[config.mk]
export PLATFORM = ihp-sg13g2
export DESIGN_NAME = program_counter_ras
export DESIGN_NICKNAME = d
export VERILOG_FILES = /design/src/rtl/pc_pkg.sv /design/src/rtl/ras_stack.sv /design/src/rtl/program_counter_ras.sv
export SDC_FILE = /design/constraint.sdc
export NUM_CORES = 1
export LEC_CHECK = 0
export BUFFER_PORTS_ARGS = -buffer_cell sg13g2_buf_4
export CAP_MARGIN = 5
export CORE_ASPECT_RATIO = 0.6
export CORE_MARGIN = 22
export CORE_UTILIZATION = 63
export CTS_BUF_LIST = sg13g2_buf_16
export CTS_CLUSTER_SIZE = 8
export DETAILED_ROUTE_END_ITERATION = 8
export GPL_ROUTABILITY_DRIVEN = 0
export PLACE_DENSITY = 0.91
export SLEW_MARGIN = 40
export SYNTH_ARGS = -nofsm -noshare
export SYNTH_HDL_FRONTEND = slang
export SYNTH_SLANG_ARGS = --single-unit
[constraint.sdc]
create_clock -name clk -period 2.2 [get_ports clk]
set_input_delay 0.44 -clock clk [delete_from_list [all_inputs] [get_ports clk]]
set_output_delay 0.44 -clock clk [all_outputs]
set_load 0.05 [all_outputs]
[src/rtl/pc_pkg.sv]
// Shared types and helpers for the program counter with return-address stack.
package pc_pkg;

  typedef enum logic {
    PC_RUN  = 1'b0,
    PC_HALT = 1'b1
  } pc_state_e;

  // Pointer width covering 0..depth inclusive.
  function automatic int ras_ptr_w(input int depth);
    return $clog2(depth) + 1;
  endfunction

endpackage

[src/rtl/ras_stack.sv]
// Return-address stack: pointer plus storage. Only the pointer is reset;
// stale entries cannot be read while the pointer is zero.
module ras_stack
  import pc_pkg::*;
#(
  parameter int ADDR_W    = 11,
  parameter int RAS_DEPTH = 4
) (
  input  logic              clk,
  input  logic              rst_n,
  input  logic              push,
  input  logic              pop,
  input  logic [ADDR_W-1:0] data_in,
  output logic [ADDR_W-1:0] top,
  output logic              full,
  output logic              empty
);

  localparam int PTR_W = ras_ptr_w(RAS_DEPTH);
  localparam int IDX_W = $clog2(RAS_DEPTH);

  logic [PTR_W-1:0]  ptr;
  logic [ADDR_W-1:0] mem [RAS_DEPTH];
  logic [IDX_W-1:0]  top_idx;
  logic              do_push;
  logic              do_pop;

  assign full    = (ptr == PTR_W'(RAS_DEPTH));
  assign empty   = (ptr == '0);
  assign top_idx = ptr[IDX_W-1:0] - IDX_W'(1);
  assign top     = mem[top_idx];

  // Pop wins if both are requested; the top level never asks for both.
  assign do_pop  = pop && !empty;
  assign do_push = push && !full && !pop;

  always_ff @(posedge clk or negedge rst_n) begin
    if (!rst_n) begin
      ptr <= '0;
    end else if (do_pop) begin
      ptr <= ptr - PTR_W'(1);
    end else if (do_push) begin
      ptr <= ptr + PTR_W'(1);
    end
  end

  always_ff @(posedge clk) begin
    if (do_push) begin
      mem[ptr[IDX_W-1:0]] <= data_in;
    end
  end

endmodule

[src/rtl/program_counter_ras.sv]
// Program counter with increment, absolute load, call/return via a
// return-address stack, and a RUN/HALT state machine.
module program_counter_ras
  import pc_pkg::*;
#(
  parameter int               ADDR_W     = 11,
  parameter int               RAS_DEPTH  = 4,
  parameter logic [ADDR_W-1:0] RESET_ADDR = '0
) (
  input  logic              clk,
  input  logic              rst_n,
  input  logic              en,
  input  logic              WrPC,
  input  logic              call,
  input  logic              ret,
  input  logic              halt,
  input  logic              resume,
  input  logic [ADDR_W-1:0] address_bus,
  output logic [ADDR_W-1:0] Addr,
  output logic              halted,
  output logic              ras_full,
  output logic              ras_empty,
  output logic              ovf_err,
  output logic              unf_err,
  output pc_state_e         state_dbg
);

  pc_state_e         state;
  pc_state_e         state_nxt;
  logic [ADDR_W-1:0] addr_nxt;
  logic [ADDR_W-1:0] addr_inc;
  logic [ADDR_W-1:0] ras_top;
  logic              ras_push;
  logic              ras_pop;
  logic              set_ovf;
  logic              set_unf;

  assign addr_inc = Addr + ADDR_W'(1);

  ras_stack #(
    .ADDR_W   (ADDR_W),
    .RAS_DEPTH(RAS_DEPTH)
  ) u_ras (
    .clk    (clk),
    .rst_n  (rst_n),
    .push   (ras_push),
    .pop    (ras_pop),
    .data_in(addr_inc),
    .top    (ras_top),
    .full   (ras_full),
    .empty  (ras_empty)
  );

  always_ff @(posedge clk or negedge rst_n) begin
    if (!rst_n) begin
      state   <= PC_RUN;
      Addr    <= RESET_ADDR;
      ovf_err <= 1'b0;
      unf_err <= 1'b0;
    end else begin
      state   <= state_nxt;
      Addr    <= addr_nxt;
      ovf_err <= ovf_err | set_ovf;
      unf_err <= unf_err | set_unf;
    end
  end

  // One action per cycle in RUN: halt > ret > call > WrPC > en.
  always_comb begin
    state_nxt = state;
    addr_nxt  = Addr;
    ras_push  = 1'b0;
    ras_pop   = 1'b0;
    set_ovf   = 1'b0;
    set_unf   = 1'b0;
    unique case (state)
      PC_RUN: begin
        if (halt) begin
          state_nxt = PC_HALT;
        end else if (ret) begin
          if (!ras_empty) begin
            ras_pop  = 1'b1;
            addr_nxt = ras_top;
          end else begin
            set_unf = 1'b1;
          end
        end else if (call) begin
          if (!ras_full) begin
            ras_push = 1'b1;
            addr_nxt = address_bus;
          end else begin
            set_ovf = 1'b1;
          end
        end else if (WrPC) begin
          addr_nxt = address_bus;
        end else if (en) begin
          addr_nxt = addr_inc;
        end
      end
      PC_HALT: begin
        if (resume && !halt) begin
          state_nxt = PC_RUN;
        end
      end
      default: state_nxt = PC_RUN;
    endcase
  end

  assign halted    = (state == PC_HALT);
  assign state_dbg = state;

endmodule

Yosys cells after proc, flatten, opt, wreduce, memory -nomap -nowiden --
Memories as Yosys holds them, arrays and structs flattened. Cells that the tools add are included.
Cells by class: add/subtract/negate cells 4, equality and inequality tests 3, mux-type cells 31, bitwise logic cells 4, reductions and logical operators 12
Operators by type and width (count):
- $mux W11 | 6
- $mux W1 | 22
- $add A11 B1 Y11 const B | 1
- $mux W3 | 2
- $reduce_and A5 Y1 | 1
- $logic_and A1 B1 Y1 | 4
- $logic_not A1 Y1 | 4
- $reduce_bool A4 Y1 | 1
- $add A3 B1 Y3 const B | 1
- $eq A3 B3 Y1 const B | 1
- $logic_not A3 Y1 | 1
- $ne A3 B3 Y1 const B | 1
- $sub A3 B1 Y3 const B | 1
- $ne A2 B2 Y1 const B | 1
- $not A1 Y1 | 2
- $or A1 B1 Y1 | 2
- $pmux W1 S2 | 1
- $reduce_bool A2 Y1 | 1
- $sub A2 B1 Y2 const B | 1
Storage, ports and cells: flip-flop bits (word level) 17, bits in writable memories 44, input port bits 19, output and inout port bits 17, logic and storage cells 60, memories kept 1
Memories:
- u_ras.mem | depth 4, bits a word 11, rd ports 1, clocked after memory_dff 0, wr ports 1, line ras_stack.sv:23 | logic [ADDR_W-1:0] mem [RAS_DEPTH];

Longest topological paths before layout --
word-level depth 10, mapped depth 8, gate-level depth less buffers 5

Modules after synthesis --
A second synthesis with hierarchy kept.
Second synthesis, totals: cells, all modules 268, area total of the unflattened synthesis 5760.5 sq um
Modules (own cells, without submodules):
- ras_stack | times used 1, cells an instance 135, area an instance 3930.0 sq um, seq. area each 2302.5 sq um
- program_counter_ras | times used 1, cells an instance 133, area an instance 1830.5 sq um, seq. area each 685.8 sq um

Worst setup path before layout --
Ideal clock, no wire load.
path kind in2reg, from input port ret, to register Addr[1], setup time 124 ps, arrival 1175 ps, required time 2076 ps, slack 901 ps, cell stages on the path 6, buffers on the path 2, cells stage by stage buf_8 nor3_2 nor2b_1 a21o_1 buf_8 mux2_1
On the way: word-level cells in the longest chain between the ends 2, elaborated cells on any way between the ends 5
RTL lines:
- start: declaration | line program_counter_ras.sv:15 | input logic ret,
- $ne A3 B3 Y1 (no line) (tied with other cells)
- $reduce_and A5 Y1 (no line)
- end signal: assignment | line program_counter_ras.sv:62 | Addr <= addr_nxt;
- end: declaration | line program_counter_ras.sv:19 | output logic [ADDR_W-1:0] Addr,
Parallel ways exist; a longest one is shown, timed or not. A chain may end at the register's enable or synchronous reset.

Worst setup path in the final report --
from input port ret, to memory u_ras.mem[1][8]
On the way: word-level cells in the longest chain between the ends 7, elaborated cells on any way between the ends 11
RTL lines:
- $mux W1 | line program_counter_ras.sv:80 | end else if (ret) begin
- $mux W1 | line program_counter_ras.sv:78 | if (halt) begin
- $mux W1 | line program_counter_ras.sv:76 | unique case (state)
- $logic_and A1 B1 Y1 / $logic_not A1 Y1 (equally long branches) | line ras_stack.sv:35 | assign do_push = push && !full && !pop;
- $logic_and A1 B1 Y1 * | line ras_stack.sv:35
- $mux W1 * | line ras_stack.sv:48 | if (do_push) begin
- $mux W1 (implied by the code) * | line ras_stack.sv:49 | mem[ptr[IDX_W-1:0]] <= data_in;
- end: declaration | line ras_stack.sv:23
Every way passes the cells marked *; elsewhere a longest branch is shown, timed or not.

==> impl_metrics.yaml <==
route:
  routedWlPerCell_um: 27.4
  wl_metal2_um: 5980
  via_count: 2650
  drt_pass1_iterations: 4
  first_iter_violations: 192
  totalWireLength_um: 11600
  wl_metal3_um: 4800
  drc: 0
  wl_metal4_um: 675
  drt.antenna.violating_nets: 0
  vias_per_cell: 6.26
critical_path:
  end_kind: "flip-flop"
  crit_arrival_ps: 1650
  crit_fanout: 8
  start_kind: "input port"
  cp_slowest_stage_delay_ps: 330
  path_class: "input port to flip-flop"
  required_ps: 2260
  cp_slowest_cell: "nand3b_1"
  cpMostUsedCell: "buf_1"
  crit_path_cell_trace: "buf_4 > buf_1 > nor3_2 > and2_1 > nand3b_1 > buf_1 > o21ai_1"
grt:
  grt_use_total_pct: 8.44
  grt_pass1_wl_um: 18600
  overflow: 0
  antenna_found_initial: 0
  grt_pass1_vias: 2784
  grt_max_degree: 17
floorplan:
  die-width_um: 167
  initial_core_util_pct: 65.1
  rows: 19
  taps: 0
  fp.dieH_um: 118
  coreArea_um2: 8830
  dieArea_um2: 19700
  io_pins: 36
clock_tree:
  clockBufferDepth: 2
  root_buffer: "buf_16"
  htreeDepth: 4
  clkSinkCount: 61
  ctsHoldBuffers: 0
  numCtsBuffers: 17
  path_clk_slew_ps: 20
  postCtsSetupBuffers: 0
  cts_resized: 0
  clk_latency_ps: 220
  cts_tree: "done"
sta:
  min_period_ps: 1590
  holdWs_ps: 284
  tightestPinTransition_ps: 366
  period_share_pct: 72.2
  skew_ps: 17.5
  slew_headroom_pct: 85.4
  setup_viol: 0
  drv_fanout: 1
  max_freq_mhz: 629
  rsz0062_at_grt: "no"
  tns_ps: 0
  worst_slack_ps: 611
  finalHoldViolCount: 0
  maxSlewViolCount: 0
power:
  power_mw: 4.76
  peakVddDrop_mv: 7.76
  p_int_mw: 3.55
  powerDensity_nw_per_um2: 656
  p_sw_share_pct: 25.4
  power_switching_mw: 1.21
  pwr-share-seq_pct: 46.7
  leakage_nw: 164
  pwr-share-comb_pct: 21.4
  power.share.clock_pct: 31.9
status:
  status: "complete, but fails checks"
  violations: "max-fanout violations"
cells_and_area:
  fillers: 296
  final_cell_mix: "o21ai_1, dfrbpq_1, nand2_1"
  finish.net_count: 441
  layout_commonest_cell: "o21ai_1"
  layout-drive-gt1-share_pct: 13.5
  syn2layout_area_growth_pct: 26.4
  finish.utilization_pct: 82.2
  diodes: 0
synth:
  ys.flop_type: "dfrbpq_1"
  syn_area_um2: 5740
  ys_ff_latch: 61
  yosys_warnings: 1
  synth.distinct_cells: 33
  avgSynthCellArea_um2: 17.8
  ys_seq_area_share_pct: 52.0
  netlist_instances: 323
place:
  preCtsSetupSlack_ps: 454
  numPortBuffers: 35
  hpwl_um: 8710
min_path:
  hold_path_class: "flip-flop to flip-flop"
run:
  max-cap-violations: 0
[per-stage QoR]
stage	cell area [um^2]	cells
final	7260	423
after CTS	7260	423
after global routing	7260	423
after global placement	6470	403
after detailed placement	6470	403
after floorplan	6050	366
[layout make-up]
cell class	count	area (um^2)	area share (%)
clock inverter	3	16.3	0.225
inverter	11	61.7	0.850
tie	44	319	4.40
timing repair buffer	62	704	9.70
multi-input combinational	225	2400	33.0
clock buffer	17	771	10.6
sequential	61	2990	41.2
[path summary, 6_finish.rpt]
path                                            startpoint  slack (ps)                         end  depth (start not counted)
min in group asynchronous                            rst_n         420           ovf_err$_DFF_PN0_                          1
worst max-delay path                                   ret         610   u_ras.mem[1][8]$_DFFE_PP_                          7
worst min register to register  u_ras.mem[3][10]$_DFFE_PP_         280  u_ras.mem[3][10]$_DFFE_PP_                          2
max in group asynchronous                            rst_n        1470         Addr[9]$_DFFE_PN0P_                          2
worst max register to register    u_ras.ptr[0]$_DFFE_PN0P_         730         Addr[8]$_DFFE_PN0P_                          7
worst min-delay path            u_ras.mem[3][10]$_DFFE_PP_         280  u_ras.mem[3][10]$_DFFE_PP_                          2
[state kept, by name (all words and copies together), names as in the netlist]
register,cells
u_ras.mem,44
Addr,11
u_ras.ptr,3
halted,1
ovf_err,1
unf_err,1
[Yosys cell counts, types with 6 or more instances]
library cell | n | share of area, %
nand2_1 | 60 | 7.6
inv_1 | 10 | 0.95
nand2b_1 | 6 | 0.95
nand3_1 | 8 | 1.3
xnor2_1 | 7 | 1.8
mux4_1 | 11 | 7.3
o21ai_1 | 63 | 10
dfrbpq_1 | 61 | 52
nor2_1 | 13 | 1.6
buf_1 | 6 | 0.76
and2_1 | 6 | 0.95
a21oi_1 | 16 | 2.5
a21o_1 | 6 | 1.3
buf_2 | 12 | 1.9
[metal layers]
layer   vias to the layer above  share of wire (%)  global-route usage, %
Metal1                     1335                  -                      -
Metal2                     1182                 52                   21.5
Metal3                      125                 41                   12.8
Metal4                        8                5.8                  0.418
Metal5                        -                1.0                  0.177
[power groups by stage]
| stage | sequential (mW) | clock (mW) | combinational [mW] |
|---|---|---|---|
| after CTS | 2.22 | 1.53 | 1.02 |
| after global placement | 2.21 | 0 | 0.961 |
| after global routing | 2.26 | 1.58 | 1.11 |
| after detailed placement | 2.23 | 0 | 1.00 |
| after floorplan | 2.31 | 0 | 0.573 |
| final | 2.22 | 1.52 | 1.02 |
[kinds of logic after synthesis]
logic type,Yosys count,synth area share (%)
AOI/OAI and AO/OA,92,15.3
DFF,61,52.0
and+or+nand+nor,109,15.7
other,1,0.126
buffers and inverters,36,6.13
xor gates and xnor gates,11,2.78
muxes,13,7.93
[worst max-delay path: cells and delay by family]
kind,cells,cell delay [ps]
AO/OA/AOI/OAI,1,140
buffers and inverters,3,410
AND/OR/NAND/NOR,3,650
Power figures use the tool's default switching activity.
